### src/rtl/pwm_pkg.sv
// Shared definitions for the multi-channel PWM controller.
// Default sizing, counter direction encoding and sizing helpers.
package pwm_pkg;

    localparam int DEF_CHANNELS = 4;
    localparam int DEF_WIDTH    = 8;
    localparam int MAX          = (1 << DEF_WIDTH) - 1;
    localparam int SEL_W        = (DEF_CHANNELS > 1) ? $clog2(DEF_CHANNELS) : 1;

    typedef enum logic {
        UP = 1'b0,
        DN = 1'b1
    } dir_e;

    function automatic int max_of(input int w);
        return (1 << w) - 1;
    endfunction

    function automatic int sel_w_of(input int ch);
        return (ch > 1) ? $clog2(ch) : 1;
    endfunction

endpackage

### src/rtl/pwm_channel.sv
// One PWM channel: pending (shadow) duty with saturating edits,
// active duty reloaded at period start, registered compare output.
module pwm_channel
    import pwm_pkg::*;
#(
    parameter int WIDTH = 8,
    parameter int STEP  = 5
) (
    input  logic             CLK,
    input  logic             RST,
    input  logic             edit_en,
    input  logic             up,
    input  logic             dn,
    input  logic             reload,
    input  logic [WIDTH-1:0] cnt,
    output logic             pwm,
    output logic [WIDTH-1:0] shadow
);

    localparam logic [WIDTH:0]   MAXW   = (WIDTH+1)'(max_of(WIDTH));
    localparam logic [WIDTH:0]   STEPW  = (WIDTH+1)'(STEP);
    localparam logic [WIDTH-1:0] MAXN   = WIDTH'(max_of(WIDTH));

    logic [WIDTH-1:0] shadow_q, shadow_d;
    logic [WIDTH-1:0] active_q, active_d;
    logic             pwm_q, pwm_d;
    logic [WIDTH:0]   sum;

    // Saturating edit of the pending duty, reload and compare
    always_comb begin
        sum      = {1'b0, shadow_q} + STEPW;
        shadow_d = shadow_q;
        active_d = reload ? shadow_q : active_q;
        pwm_d    = (cnt < active_q);
        if (edit_en && up && !dn) begin
            shadow_d = (sum > MAXW) ? MAXN : sum[WIDTH-1:0];
        end else if (edit_en && dn && !up) begin
            shadow_d = ({1'b0, shadow_q} < STEPW) ? '0
                     : shadow_q - WIDTH'(STEP);
        end
    end

    // Channel state registers
    always_ff @(posedge CLK or posedge RST) begin
        if (RST) begin
            shadow_q <= '0;
            active_q <= '0;
            pwm_q    <= 1'b0;
        end else begin
            shadow_q <= shadow_d;
            active_q <= active_d;
            pwm_q    <= pwm_d;
        end
    end

    assign pwm    = pwm_q;
    assign shadow = shadow_q;

endmodule

### src/rtl/pwm_multi_ctrl.sv
// Multi-channel PWM top: prescaler, shared period counter with
// edge/centre-aligned direction FSM, channel select and duty readback.
module pwm_multi_ctrl
    import pwm_pkg::*;
#(
    parameter int CHANNELS  = 4,
    parameter int WIDTH     = 8,
    parameter int PRESCALE  = 128,
    parameter int STEP      = 5,
    parameter int CENTER    = 0,
    localparam int SW       = sel_w_of(CHANNELS)
) (
    input  logic                CLK,
    input  logic                RST,
    input  logic                up_pulse,
    input  logic                dn_pulse,
    input  logic                sel_pulse,
    output logic [CHANNELS-1:0] PWM_PIN,
    output logic [SW-1:0]       sel_ch,
    output logic [WIDTH-1:0]    duty_out,
    output logic                period_strobe
);

    localparam int PW = (PRESCALE > 1) ? $clog2(PRESCALE) : 1;
    localparam logic [WIDTH-1:0] CMAX = WIDTH'(max_of(WIDTH));
    localparam logic [WIDTH-1:0] ONE  = WIDTH'(1);

    logic [PW-1:0]    pre_q, pre_d;
    logic             tick;
    logic [WIDTH-1:0] cnt_q, cnt_d;
    dir_e             dir_q, dir_d;
    logic             strobe_q, strobe_d;
    logic             reload;
    logic [SW-1:0]    sel_q, sel_d;
    logic [WIDTH-1:0] shadow_w [CHANNELS];

    // Prescaler: one-cycle tick every PRESCALE clocks
    always_comb begin
        tick  = (pre_q == PW'(PRESCALE - 1));
        pre_d = tick ? '0 : pre_q + PW'(1);
    end

    // Period counter and direction; reload when the count returns to 0
    always_comb begin
        cnt_d = cnt_q;
        dir_d = dir_q;
        if (tick) begin
            if (CENTER == 0) begin
                cnt_d = cnt_q + ONE;
            end else begin
                unique case (dir_q)
                    UP: begin
                        if (cnt_q == CMAX) begin
                            cnt_d = cnt_q - ONE;
                            dir_d = (cnt_q == ONE) ? UP : DN;
                        end else begin
                            cnt_d = cnt_q + ONE;
                        end
                    end
                    DN: begin
                        cnt_d = cnt_q - ONE;
                        if (cnt_q == ONE) dir_d = UP;
                    end
                endcase
            end
        end
        reload   = tick && (cnt_d == '0);
        strobe_d = reload;
    end

    // Channel select advance with wrap
    always_comb begin
        sel_d = sel_q;
        if (sel_pulse) begin
            sel_d = (sel_q == SW'(CHANNELS - 1)) ? '0 : sel_q + SW'(1);
        end
    end

    // Top-level state registers
    always_ff @(posedge CLK or posedge RST) begin
        if (RST) begin
            pre_q    <= '0;
            cnt_q    <= '0;
            dir_q    <= UP;
            strobe_q <= 1'b0;
            sel_q    <= '0;
        end else begin
            pre_q    <= pre_d;
            cnt_q    <= cnt_d;
            dir_q    <= dir_d;
            strobe_q <= strobe_d;
            sel_q    <= sel_d;
        end
    end

    for (genvar i = 0; i < CHANNELS; i++) begin : g_ch
        pwm_channel #(
            .WIDTH (WIDTH),
            .STEP  (STEP)
        ) u_ch (
            .CLK     (CLK),
            .RST     (RST),
            .edit_en (sel_q == SW'(i)),
            .up      (up_pulse),
            .dn      (dn_pulse),
            .reload  (reload),
            .cnt     (cnt_q),
            .pwm     (PWM_PIN[i]),
            .shadow  (shadow_w[i])
        );
    end

    // Pending duty of the selected channel
    always_comb begin
        duty_out = '0;
        for (int i = 0; i < CHANNELS; i++) begin
            if (sel_q == SW'(i)) duty_out = shadow_w[i];
        end
    end

    assign sel_ch        = sel_q;
    assign period_strobe = strobe_q;

endmodule

### config.mk
export PLATFORM = asap7
export DESIGN_NAME = pwm_multi_ctrl
export DESIGN_NICKNAME = d
export VERILOG_FILES = /design/src/rtl/pwm_pkg.sv /design/src/rtl/pwm_channel.sv /design/src/rtl/pwm_multi_ctrl.sv
export SDC_FILE = /design/constraint.sdc
export NUM_CORES = 1
export LEC_CHECK = 0
export ABC_AREA = 1
export BUFFER_PORTS_ARGS = -buffer_cell BUFx2_ASAP7_75t_R
export CAP_MARGIN = 20
export CORE_ASPECT_RATIO = 1.75
export CORE_MARGIN = 1.2
export CORE_UTILIZATION = 40
export CORNER = WC
export DETAILED_ROUTE_END_ITERATION = 10
export SLEW_MARGIN = 40
export SYNTH_ARGS = -nofsm -noshare
export SYNTH_HDL_FRONTEND = slang
export SYNTH_HIERARCHICAL = 1
export SYNTH_MINIMUM_KEEP_SIZE = 0
export SYNTH_SLANG_ARGS = --single-unit
### constraint.sdc
# times in ps, capacitances in fF
create_clock -name CLK -period 524 [get_ports CLK]
set_input_delay 0 -clock CLK [delete_from_list [all_inputs] [get_ports CLK]]
set_output_delay 0 -clock CLK [all_outputs]
set_load 1 [all_outputs]
======== After elaboration in Yosys (flattened, before gate mapping) ========
Cells that the tools add are included.
storage, ports and cells
  flip-flop bits (word level) ............. 86
  output and inout bits ................... 15
  logic and storage cells ................. 91
cells by class
  $add $sub $neg .......................... 11
  magnitude comparators ................... 12
  equal/unequal tests ..................... 4
  multiplexer cells ....................... 23
  reduce and logical (&&, ||, !) cells .... 25
operators by type and width
  cell                                                           number
  two-way mux 8 bit                                              21
  adder 8 x 3 -> 9 bit, second input constant                    4
  greater-than comparator 9 x 8 -> 1 bit, second input constant  4
  < comparator 8 x 3 -> 1 bit, second input constant             4
  < comparator 8 bit                                             4
  subtractor 8 x 3 -> 8 bit, second input constant               4
  logical AND 1 bit                                              17
  adder 8 x 1 -> 8 bit, second input constant                    1
  zero test 8 bit                                                1
  nonzero test 2 bit                                             4
  adder 7 x 1 -> 7 bit, second input constant                    1
  equality test 7 bit, second input constant                     1
  two-way mux 7 bit                                              1
  equality test 2 bit, second input constant                     2
  adder 2 x 1 -> 2 bit, second input constant                    1
  equality test 2 x 1 -> 1 bit, second input constant            1
  zero test 1 bit                                                2
  zero test 2 bit                                                1
  two-way mux 2 bit                                              1

======== Logic depth before layout (Yosys ltp) ========
Gate-level depths: netlist of run 1.
  word-level depth ........................ 5
  mapped depth ............................ 11
  depth with buffers taken out ............ 9

======== By module ========
The synthesis of run 1 kept the hierarchy.
by module, submodules not included
  module          instances  cells an instance  area an instance (sq um)
  pwm_channel     4          161                20.602
  pwm_multi_ctrl  1          135                18.983

======== Least setup slack after synthesis of run 1 ========
OpenSTA, ideal clock, no wires.
  path type ............................... flip-flop to flip-flop
  from .................................... register pre_q[4]
  to ...................................... register g_ch[0].u_ch.active_q[0]
  data arrival time ....................... 448.3 ps
  data required time ...................... 512.0 ps
  setup slack ............................. 63.7 ps
  stages on the path, launching flop included .. 10
  path buffers ............................ 3
  clock period less this slack ............ 460.3 ps
  cell sequence ........................... DFFASRHQNx1 > NOR2x2 > NAND2x2 > NOR2x2 > BUFx6f > AND3x1 > BUFx2 > BUFx2 > NOR2x1 > AO21x1
between the ends
  word-level cells in the longest chain between the ends .. 4
RTL lines
  item                      RTL line              text
  start: declaration        pwm_multi_ctrl.sv:28  logic [PW-1:0] pre_q, pre_d;
  start signal: assignment  pwm_multi_ctrl.sv:88  pre_q <= pre_d;
  equality test 7 bit *     pwm_multi_ctrl.sv:39  tick = (pre_q == PW'(PRESCALE - 1));
  two-way mux 8 bit         pwm_multi_ctrl.sv:47  if (tick) begin
  zero test 8 bit           pwm_multi_ctrl.sv:67  reload = tick && (cnt_d == '0);
  logical AND 1 bit *       pwm_multi_ctrl.sv:67
  net reload                pwm_multi_ctrl.sv:33  logic reload;
  end signal: assignment    pwm_channel.sv:51     active_q <= active_d;
  end: declaration          pwm_channel.sv:25     logic [WIDTH-1:0] active_q, active_d;
The timed path passes the listed nets; every way through them passes the cells marked *.
A chain may end at the register's enable or synchronous reset.

======== Worst setup path in the final report of run 1 ========
  from .................................... register sel_q[1] (netlist: sel_ch[1])
  to ...................................... register g_ch[0].u_ch.shadow_q[5]
between the ends
  word-level cells in the longest chain between the ends .. 4
RTL lines
  item                                                            RTL line                              text
  start: declaration                                              pwm_multi_ctrl.sv:34                  logic [SW-1:0] sel_q, sel_d;
  start signal: assignment                                        pwm_multi_ctrl.sv:92                  sel_q <= sel_d;
  zero test 2 bit *                                               pwm_multi_ctrl.sv:103                 .edit_en (sel_q == SW'(i)),
  logical AND 1 bit, on equally long branches (2 in series)       pwm_channel.sv:35, pwm_channel.sv:37
  two-way mux 8 bit / nonzero test 2 bit (equally long branches)  n/a
  end signal: assignment                                          pwm_channel.sv:50                     shadow_q <= shadow_d;
  end: declaration                                                pwm_channel.sv:24                     logic [WIDTH-1:0] shadow_q, shadow_d;
Mark *: on every way between the ends. The rest lies on a longest branch, timed or not.

==> results of run 1 <==
## routing by layer
layer | GRT usage | part of all wire | wire length, um | vias up
M1 | - | - | - | 2542
M2 | 0.148 | 0.37 | 713 | 3664
M3 | 0.166 | 0.57 | 1100 | 114
M4 | 0.0152 | 0.035 | 67 | 21
M5 | 0.0171 | 0.016 | 31 | 0
M6 | 0 | 0 | 0 | 0
M7 | 0 | 0 | 0 | -
## layout make-up
cell class	instances	area [um^2]	area share
clock buffers	10	1.12	0.0103
inverters	111	5.82	0.0533
tie cells	86	3.76	0.0345
clock inverters	6	1.04	0.00948
flip-flops and latches	86	32.6	0.299
multi-input cells	529	57.5	0.527
repair buffers	38	2.84	0.0260
well taps	154	4.49	0.0411
## sequential cells by signal (all words and copies together) (netlist names)
register	flops
g_ch.u_ch/active_q	32
g_ch.u_ch/shadow	32
period_strobe	1
cnt_q	8
pre_q	7
g_ch.u_ch/pwm	4
sel_ch	2
## cell usage after synthesis
library cell   n  area share
NAND2x1       90       0.078
NOR2x1        87       0.075
DFFASRHQNx1   86        0.32
AOI21x1       82       0.094
INVx1         78       0.034
AO21x1        56       0.048
AND2x2        43       0.037
OAI21x1       33       0.038
XOR2x2        24       0.038
INVx2         21       0.012
BUFx2         16       0.012
AOI22x1       14       0.020
OA21x2        14       0.014
BUFx6f        13       0.019
AND3x1        12       0.010
BUFx3         12       0.010
INVx4         10      0.0086
NAND3x1        9       0.014
NOR2x2         9       0.013
AOI211x1       8       0.014
NOR3x1         5      0.0079
OR2x2          5      0.0043
TIEHIx1        5      0.0022
XNOR2x2        5      0.0079
BUFx4f         4      0.0046
MAJx2          4      0.0052
NAND3x2        4       0.012
NOR3x2         4       0.012
OA211x2        4      0.0046
OAI22x1        4      0.0058
OR3x1          4      0.0035
OR4x1          4      0.0040
BUFx12f        3      0.0078
NAND2x2        3      0.0043
AND2x4         1      0.0014
AO21x2         1      0.0010
INVx3          1     0.00072
INVx8          1      0.0014
## power groups by stage
stage	Sequential [W]	Combinational (W)	Clock [W]
after floorplan	0.000170	0.000515	0
after global placement	0.000227	0.000483	0
after detailed placement	0.000227	0.000483	0
after CTS	0.000222	0.000488	0.0000995
after global routing	0.000226	0.000510	0.000106
final	0.000221	0.000482	0.0000980
## cells by family (layout without fill, tap and decap cells)
family / count (synthesis) / after routing / share of synthesized area
AO/OA/AOI/OAI: 216 / 216 / 0.240
XOR/XNOR: 29 / 29 / 0.0459
adder cells (fa/ha/maj): 4 / 4 / 0.00518
buffers and inverters: 159 / 165 / 0.109
flip-flops: 86 / 86 / 0.322
other: 5 / 86 / 0.00216
AND/OR/NAND/NOR: 280 / 280 / 0.276
## final timing paths
| check | startpoint | end | depth (start not counted) |
|---|---|---|---|
| min in group asynchronous | RST | g_ch[0].u_ch/active_q[2]$_DFFE_PP0P_ | 5 |
| max reg2reg | sel_ch[1]$_DFFE_PP0P_ | g_ch[0].u_ch/shadow[5]$_DFFE_PP0P_ | 9 |
| min reg2reg | cnt_q[2]$_DFF_PP0_ | cnt_q[2]$_DFF_PP0_ | 1 |
| max in group asynchronous | RST | g_ch[3].u_ch/active_q[1]$_DFFE_PP0P_ | 6 |
| max | sel_ch[1]$_DFFE_PP0P_ | g_ch[0].u_ch/shadow[5]$_DFFE_PP0P_ | 9 |
| min | dn_pulse | g_ch[0].u_ch/shadow[4]$_DFFE_PP0P_ | 6 |
## through the flow
step	power, W	worst slack [ps]	utilization	area [um^2]
after global routing	0.000842	31.1	0.438	109
after floorplan	0.000685	63.7	-	105
after detailed placement	0.000710	60.6	0.427	106
final	0.000802	53.9	0.438	109
after CTS	0.000809	14.6	0.438	109
after global placement	0.000710	67.4	0.427	106
## worst max-delay path: cells and delay by family, from the launching register on
kind,cells,cell delay [ps]
buffers and inverters,4,176
and+or+nand+nor,2,64
AOI/OAI and AO/OA,3,83
DFF,1,118
## timing repair
action	in CTS	in global routing
setup buffers	1	0
hold buffers	8	0
endpoints found under the hold margin	88	0
setup endpoints to repair	8	8
==> out/results.ini, run 1 <==
[cells_and_area]
stdcell_count=1020
final_common_cell=NAND2x1
n_antenna_cell=0
layout_common_cells=NAND2x1, NOR2x1, DFFASRHQNx1, TIEHIx1, AOI21x1
num-nets-final=866
drive_gt1_frac=0.247
nFillCells=1378
area_growth_pct=7.65

[global_routing]
grt_util_all_layers=0.0720
grt_max_degree=45
grt_overflow=0
grt_pass1_wl_um=3110
grt_pass1_vias=5998

[power]
seqPwrFrac=0.276
clock_power_share=0.122
powerDensity_nw_per_um2=7350
peakVddDrop_v=0.00187
p_sw_w=0.000407
leakage_nw=1140
p_int_w=0.000393
sw_frac_of_total=0.508
comb_power_share=0.602

[clock_tree]
clk_latency_ps=101
numCtsBuffers=9
cts_tree=done
postCtsResizedCells=0
cts.sinks=86
cts_buffer_depth=2
clkTransAtPathRegs_ps=45
clockRootBuffer=BUFx4
htreeDepth=3

[setup_path]
crit_path_end_kind=flop
slowest_delay_ps=118
crit_arrival_ps=543
cp_slowest_cell=DFFASRHQNx1
r2r_setup_slack_ps=54
worstSetupPathType=reg -> reg
cp.required_ps=597
crit_chain=BUFx2, NAND2x1, INVx3, NAND3x2, BUFx2, OAI21x1, INVx1, AOI21x1, AOI21x1
cp_max_fo=9
cp-start-kind=flop

[drt]
wl_per_cell_um=1.87
wl_um=1910
ant_nets=0
avgViaCountPerCell=6.22
drt_iter0_drc=116
remaining_drc_errors=0
first_pass_iters=4
via_count=6341

[timing]
fmax_mhz=2130
hold_viol=0
finalSetupViolCount=0
slew_headroom=0.510
rsz0062_at_grt=false
skew_ps=7.39
whs_ps=8.00
worst_pin_slew_ps=157
min_period_ps=470
fin_tns_setup_ps=0
maxSlewViolCount=0
finalCritPeriodShare=0.897

[run]
maxCapViolations=0

[synth]
synth_area_per_cell_um2=0.130
yosysUniqueCellTypes=38
synth.yosys.warnings=36
syn_area_um2=101
ys_seq_area_frac=0.322
ys_seq_elements=86
netlist_instances=779

[floorplan]
initial_core_util=0.407
rows=77
die_area_um2=339
core-area_um2=249
chipWidth_um=14.4
fp.dieH_um=23.5
io_pins=20

[min_path]
hp-class=in -> reg

[place]
dp.cells=996
port-buffer-count=19
hpwlAfterDp_um=1500
gp_congestion=0.555

[outcome]
status=finished clean

No activity file was read; power rests on OpenSTA's default activity.
==> inputs of run 2 (changes only) <==
--- a/config.mk
+++ b/config.mk
@@ -13,6 +13,7 @@
 export CORE_UTILIZATION = 40
 export CORNER = WC
 export DETAILED_ROUTE_END_ITERATION = 10
+export PLACE_DENSITY = 0.61
 export SLEW_MARGIN = 40
 export SYNTH_ARGS = -nofsm -noshare
 export SYNTH_HDL_FRONTEND = slang
==> run 2 against run 1 <==
Largest power group unchanged; combinational power is essentially flat; non-clock buffer count increased by 1; maximum frequency decreased by 3.6%; highest routed layer unchanged; final area about the same; clock power about the same; global-route usage about the same.
==> out/results.ini, run 2 (same netlist as run 1, synthesis figures left out) <==
[cells_and_area]
num-nets-final=867  ; +0.12%
final_common_cell=NAND2x1
layout_common_cells=NAND2x1, NOR2x1, DFFASRHQNx1, TIEHIx1, AOI21x1
n_antenna_cell=0  ; unchanged
nFillCells=1351  ; -2.0%
area_growth_pct=7.56  ; about the same
drive_gt1_frac=0.247  ; unchanged
final_area_um2=109  ; about the same

[timing]
maxSlewViolCount=0  ; unchanged
fmax_mhz=2050  ; -3.6%
skew_ps=6.75  ; -0.636 ps
layout_setup_ws_ps=36.4  ; -17.5 ps
min_period_ps=488  ; +17.5 ps
worst_pin_slew_ps=178  ; +21.6 ps
rsz0062_at_grt=false
fin_tns_setup_ps=0  ; unchanged
finalSetupViolCount=0  ; unchanged
hold_viol=0  ; unchanged
slew_headroom=0.443  ; -0.0675
finalCritPeriodShare=0.931  ; +0.0334

[place]
gp_congestion=0.553  ; -0.43%
hpwlAfterDp_um=1500  ; +0.24%
dpl-instance-area_um2=106  ; about the same
place_ws_ps=49.9  ; -10.6 ps
port-buffer-count=19  ; unchanged

[floorplan]
core-area_um2=249  ; unchanged
io_pins=20  ; unchanged
fp.dieH_um=23.5  ; unchanged
initial_core_util=0.407  ; unchanged
rows=77  ; unchanged
die_area_um2=339  ; unchanged
chipWidth_um=14.4  ; unchanged

[setup_path]
cp_max_fo=15  ; +6
cp-start-kind=flop
crit_path_frequent_cell=INVx4
worstSetupPathType=reg -> out
crit_arrival_ps=488  ; -56 ps
slowest_delay_ps=124  ; +7 ps
worst-path-buf-inv=4  ; unchanged
crit_chain=INVx4, NAND2x1, INVx4, BUFx3, AO21x1, OR2x2, BUFx2
crit_path_end_kind=output port
crit_family=buffers and inverters
cp.required_ps=524  ; -73 ps
cp_slowest_cell=DFFASRHQNx1

[drt]
via_count=6409  ; +1.1%
avgViaCountPerCell=6.28  ; +1.1%
drt_iter0_drc=130  ; +12%
first_pass_iters=3  ; -1
remaining_drc_errors=0  ; unchanged
ant_nets=0  ; unchanged
wl_per_cell_um=1.87  ; +0.10%
wl_um=1910  ; +0.10%

[clock_tree]
clk_latency_ps=98  ; -3 ps
clkTransAtPathRegs_ps=42  ; -3 ps
cts_buffer_depth=2  ; unchanged
cts.sinks=86  ; unchanged
numCtsBuffers=9  ; unchanged
cts_tree=done
htreeDepth=3  ; unchanged
clockRootBuffer=BUFx4

[global_routing]
grt_pass1_vias=6166  ; +2.8%
grt_pass1_wl_um=3150  ; +1.4%
grt_overflow=0  ; unchanged
grt_util_all_layers=0.0721  ; +0.0000925
grt_max_degree=66  ; +47%

[power]
sw_frac_of_total=0.500  ; -0.00837
comb_power_share=0.599  ; -0.003
seqPwrFrac=0.279  ; +0.003
leakage_nw=1140  ; +0.15%
p_int_w=0.000402  ; +2.3%
p_sw_w=0.000403  ; -1.1%
peakVddDrop_v=0.00167  ; -11%
clock_power_share=0.122  ; about the same
powerDensity_nw_per_um2=7390  ; +0.67%

[min_path]
hp-class=in -> reg

[outcome]
status=finished clean

[run]
maxCapViolations=0  ; unchanged

-- run 2: worst reg2reg max path: stages, from the launching register on --
cell and delay [ps]:
DFFASRHQNx1 139, BUFx2 52, NAND2x1 23, INVx3 36, NAND3x2 43, INVx4 31, NOR2x2 54, NOR2x1 48
AOI21x1 23
-- run 2: stage by stage --
stage                     utilization  power [W]  hold slack [ps]  cells
final                           0.438   0.000806             14.1   1020
after global routing            0.438   0.000846             6.00   1020
after CTS                       0.437   0.000811             8.46   1018
after detailed placement        0.427   0.000711             55.3    995
after global placement          0.426   0.000711             56.5    995
after floorplan                     -   0.000685             20.2    860
-- run 2: timing repair --
| action | 4_1_cts | 5_1_grt |
|---|---|---|
| resized for setup | 0 | 1 |
| endpoints found under the hold margin | 88 | 0 |
| setup endpoints to repair | 0 | 8 |
| hold buffers | 8 | 0 |
| setup buffers | 0 | 2 |
-- run 2: metal layers --
metal  routed length [um]  global-route usage  up-vias
M1                      -                   -     2543
M2                    686               0.144     3707
M3                   1120               0.171      140
M4                     75              0.0123       19
M5                     33              0.0187        0
M6                      0                   0        0
M7                      0                   0        -
-- run 2: final cells by class --
| cell class | instances | area [um^2] | share of cell area |
|---|---|---|---|
| clock inverters | 3 | 0.510 | 0.00468 |
| clock buffers | 12 | 1.47 | 0.0135 |
| well taps | 154 | 4.49 | 0.0412 |
| repair buffers | 39 | 2.93 | 0.0269 |
| inverters | 111 | 5.82 | 0.0533 |
| multi-input cells | 529 | 57.5 | 0.527 |
| flip-flops and latches | 86 | 32.6 | 0.299 |
| tie cells | 86 | 3.76 | 0.0345 |
-- run 2: path summary, 6_finish.rpt --
kind	from	endpoint	slack, ps	depth (start not counted)
worst min register to register	pre_q[0]$_DFF_PP0_	pre_q[0]$_DFF_PP0_	90	0
worst max-delay path	sel_ch[1]$_DFFE_PP0P_	duty_out[6]	36	7
max in group asynchronous	RST	g_ch[1].u_ch/shadow[1]$_DFFE_PP0P_	429	6
worst max register to register	sel_ch[0]$_DFFE_PP0P_	g_ch[0].u_ch/shadow[0]$_DFFE_PP0P_	43	8
min in group asynchronous	RST	g_ch[3].u_ch/pwm$_DFF_PP0_	22	5
worst min-delay path	dn_pulse	g_ch[2].u_ch/shadow[4]$_DFFE_PP0P_	14	7
-- run 2: power by group through the flow --
stage          Clock (W)  Sequential (W)  Combinational [W]
2_1_floorplan          0        0.000170           0.000515
3_3_place_gp           0        0.000230           0.000481
3_5_place_dp           0        0.000230           0.000481
4_1_cts         0.000101        0.000226           0.000484
5_1_grt         0.000106        0.000230           0.000511
6_report       0.0000982        0.000225           0.000483
==> inputs of run 3 (changes only) <==
--- a/config.mk
+++ b/config.mk
@@ -6,14 +6,14 @@
 export NUM_CORES = 1
 export LEC_CHECK = 0
 export ABC_AREA = 1
-export BUFFER_PORTS_ARGS = -buffer_cell BUFx2_ASAP7_75t_R
+export BUFFER_PORTS_ARGS = -buffer_cell BUFx4_ASAP7_75t_R
 export CAP_MARGIN = 20
 export CORE_ASPECT_RATIO = 1.75
 export CORE_MARGIN = 1.2
-export CORE_UTILIZATION = 40
+export CORE_UTILIZATION = 25
 export CORNER = WC
 export DETAILED_ROUTE_END_ITERATION = 10
-export PLACE_DENSITY = 0.61
+export PLACE_DENSITY = 0.44
 export SLEW_MARGIN = 40
 export SYNTH_ARGS = -nofsm -noshare
 export SYNTH_HDL_FRONTEND = slang
==> run 3 against run 2 <==
Non-clock buffer count shrank 3; cell count up 3.8%; maximum frequency decreased by 2.7%; total power up 4.1%; clock skew decreased by 2.0 ps; largest power group unchanged; critical path type is now reg -> reg; count of clock-buffer cells in the layout grew 1; clock power is 23% higher; sequential cell count did not move; core utilization decreased by 16 points; global-route usage down 1.9 points.
==> out/results.ini, run 3 (same netlist as run 1, synthesis figures left out) <==
[place]
gp_congestion=0.542  ; -1.9%
port-buffer-count=19  ; unchanged
place_ws_ps=26.5  ; -23.4 ps
hpwlAfterDp_um=1700  ; +13%
dpl-instance-area_um2=108  ; +1.8%

[timing]
worst_pin_slew_ps=164  ; -14.3 ps
finalSetupViolCount=0  ; unchanged
skew_ps=4.73  ; -2.03 ps
slew_headroom=0.487  ; +0.0448
hold_viol=0  ; unchanged
fmax_mhz=2000  ; -2.7%
fin_tns_setup_ps=0  ; unchanged
maxSlewViolCount=0  ; unchanged
finalCritPeriodShare=0.957  ; +0.0260
min_period_ps=501  ; +13.6 ps
layout_setup_ws_ps=22.8  ; -13.6 ps

[cells_and_area]
layout_common_cells=NAND2x1, NOR2x1, DFFASRHQNx1, TIEHIx1, AOI21x1
final_common_cell=NAND2x1
n_antenna_cell=0  ; unchanged
num-nets-final=864  ; -0.35%
drive_gt1_frac=0.243  ; -0.00378
final_area_um2=112  ; +2.2%
area_growth_pct=9.98

[run]
maxCapViolations=0  ; unchanged

[clock_tree]
numCtsBuffers=9  ; unchanged
cts.sinks=86  ; unchanged
clkTransAtPathRegs_ps=25  ; -17 ps
cts_buffer_depth=2  ; unchanged
clockRootBuffer=BUFx8
clk_latency_ps=81  ; -18 ps
cts_tree=done
postCtsResizedCells=0  ; unchanged
htreeDepth=3  ; unchanged

[floorplan]
core-area_um2=402  ; +61%
fp.dieH_um=29.0  ; +24%
chipWidth_um=17.6  ; +22%
rows=98  ; +27%
io_pins=20  ; unchanged
die_area_um2=512  ; +51%
initial_core_util=0.253  ; -0.154

[power]
power_w=0.000840  ; +4.1%
sw_frac_of_total=0.485  ; -0.0147
p_int_w=0.000431  ; +7.2%
comb_power_share=0.589  ; -0.010
clock_power_share=0.144  ; +0.022
peakVddDrop_v=0.00155  ; -6.8%
p_sw_w=0.000407  ; +1.1%
leakage_nw=1200  ; +5.7%
powerDensity_nw_per_um2=7530  ; +1.8%
seqPwrFrac=0.267  ; -0.012

[drt]
ant_nets=0  ; unchanged
remaining_drc_errors=0  ; unchanged
via_count=6405  ; -0.062%
avgViaCountPerCell=6.05  ; -3.7%
wl_um=2170  ; +14%
wl_per_cell_um=2.05  ; +9.4%
first_pass_iters=4  ; +1
drt_iter0_drc=109  ; -16%

[outcome]
status=finished clean

[setup_path]
cp-start-kind=flop
cp.required_ps=576  ; +52 ps
crit_path_end_kind=flop
cp_max_fo=17  ; +2
crit_family=buffers and inverters
crit_arrival_ps=553  ; +65 ps
crit_chain=INVx4, NAND2x1, INVx4, NAND3x2, BUFx2, OAI21x1, INVx1, AOI21x1, AOI21x1
slowest_delay_ps=111  ; -14 ps
worstSetupPathType=reg -> reg
cp_slowest_cell=DFFASRHQNx1
worst-path-buf-inv=4  ; unchanged

[global_routing]
grt_max_degree=66  ; unchanged
grt_pass1_vias=5992  ; -2.8%
grt_pass1_wl_um=3340  ; +6.2%
grt_util_all_layers=0.0535  ; -0.0186
grt_overflow=0  ; unchanged

[min_path]
hp-class=in -> reg

-- run 3: worst reg2reg max path, delay by kind of cell, from the launching register on --
| kind | cells | stage delay, ps |
|---|---|---|
| AOI/OAI and AO/OA | 3 | 87 |
| buffers and inverters | 4 | 186 |
| DFF | 1 | 111 |
| and+or+nand+nor | 2 | 89 |
-- run 3: timing repair --
item                                    in CTS  in global routing
endpoints found under the setup margin       1                  2
hold buffers                                 4                  0
hold endpoints to repair                    88                  0
setup buffers                                0                  1
cloned                                       0                  0
pin swaps                                    0                  0
-- run 3: cell type report --
type | count | area, um^2
fill | 1899 | 290
clock inverter | 2 | 0.175
timing repair buffer | 36 | 3.78
sequential | 86 | 32.6
tap | 196 | 5.72
clock buffer | 13 | 2.20
tie | 86 | 3.76
inverter | 111 | 5.80
multi-input combinational | 529 | 57.5
-- run 3: path summary, 6_finish.rpt --
| check | startpoint | endpoint | slack, ps | depth (start not counted) |
|---|---|---|---|---|
| setup / recovery | sel_ch[1]$_DFFE_PP0P_ | g_ch[3].u_ch/shadow[5]$_DFFE_PP0P_ | 23 | 9 |
| max in group asynchronous | RST | g_ch[2].u_ch/shadow[7]$_DFFE_PP0P_ | 447 | 4 |
| min in group asynchronous | RST | g_ch[0].u_ch/active_q[5]$_DFFE_PP0P_ | 32 | 4 |
| setup reg to reg | sel_ch[1]$_DFFE_PP0P_ | g_ch[3].u_ch/shadow[5]$_DFFE_PP0P_ | 23 | 9 |
| hold reg to reg | pre_q[0]$_DFF_PP0_ | pre_q[0]$_DFF_PP0_ | 89 | 0 |
| hold / removal | sel_pulse | sel_ch[1]$_DFFE_PP0P_ | 13 | 4 |
-- run 3: per-layer routing --
metal  vias up  track usage  wire length (um)
M7           -            0                 0
M5           0       0.0148                40
M1        2537            -                 -
M6           0            0                 0
M2        3724        0.105               793
M4          21      0.00982                69
M3         123        0.127              1270
-- run 3: per-stage QoR --
| stage | utilization | hold slack (ps) | std cells |
|---|---|---|---|
| floorplan | - | 20.2 | 860 |
| global route | 0.278 | 6.61 | 1059 |
| CTS | 0.276 | 7.69 | 1056 |
| detailed placement | 0.269 | 59.9 | 1038 |
| global placement | 0.269 | 60.4 | 1036 |
| finish | 0.278 | 13.2 | 1059 |
-- run 3: power groups by stage --
stage,logic [W],clock network (W),registers [W]
2_1_floorplan,0.000515,0,0.000170
3_3_place_gp,0.000502,0,0.000230
3_5_place_dp,0.000501,0,0.000229
4_1_cts,0.000501,0.000124,0.000226
5_1_grt,0.000525,0.000129,0.000229
6_report,0.000494,0.000121,0.000224
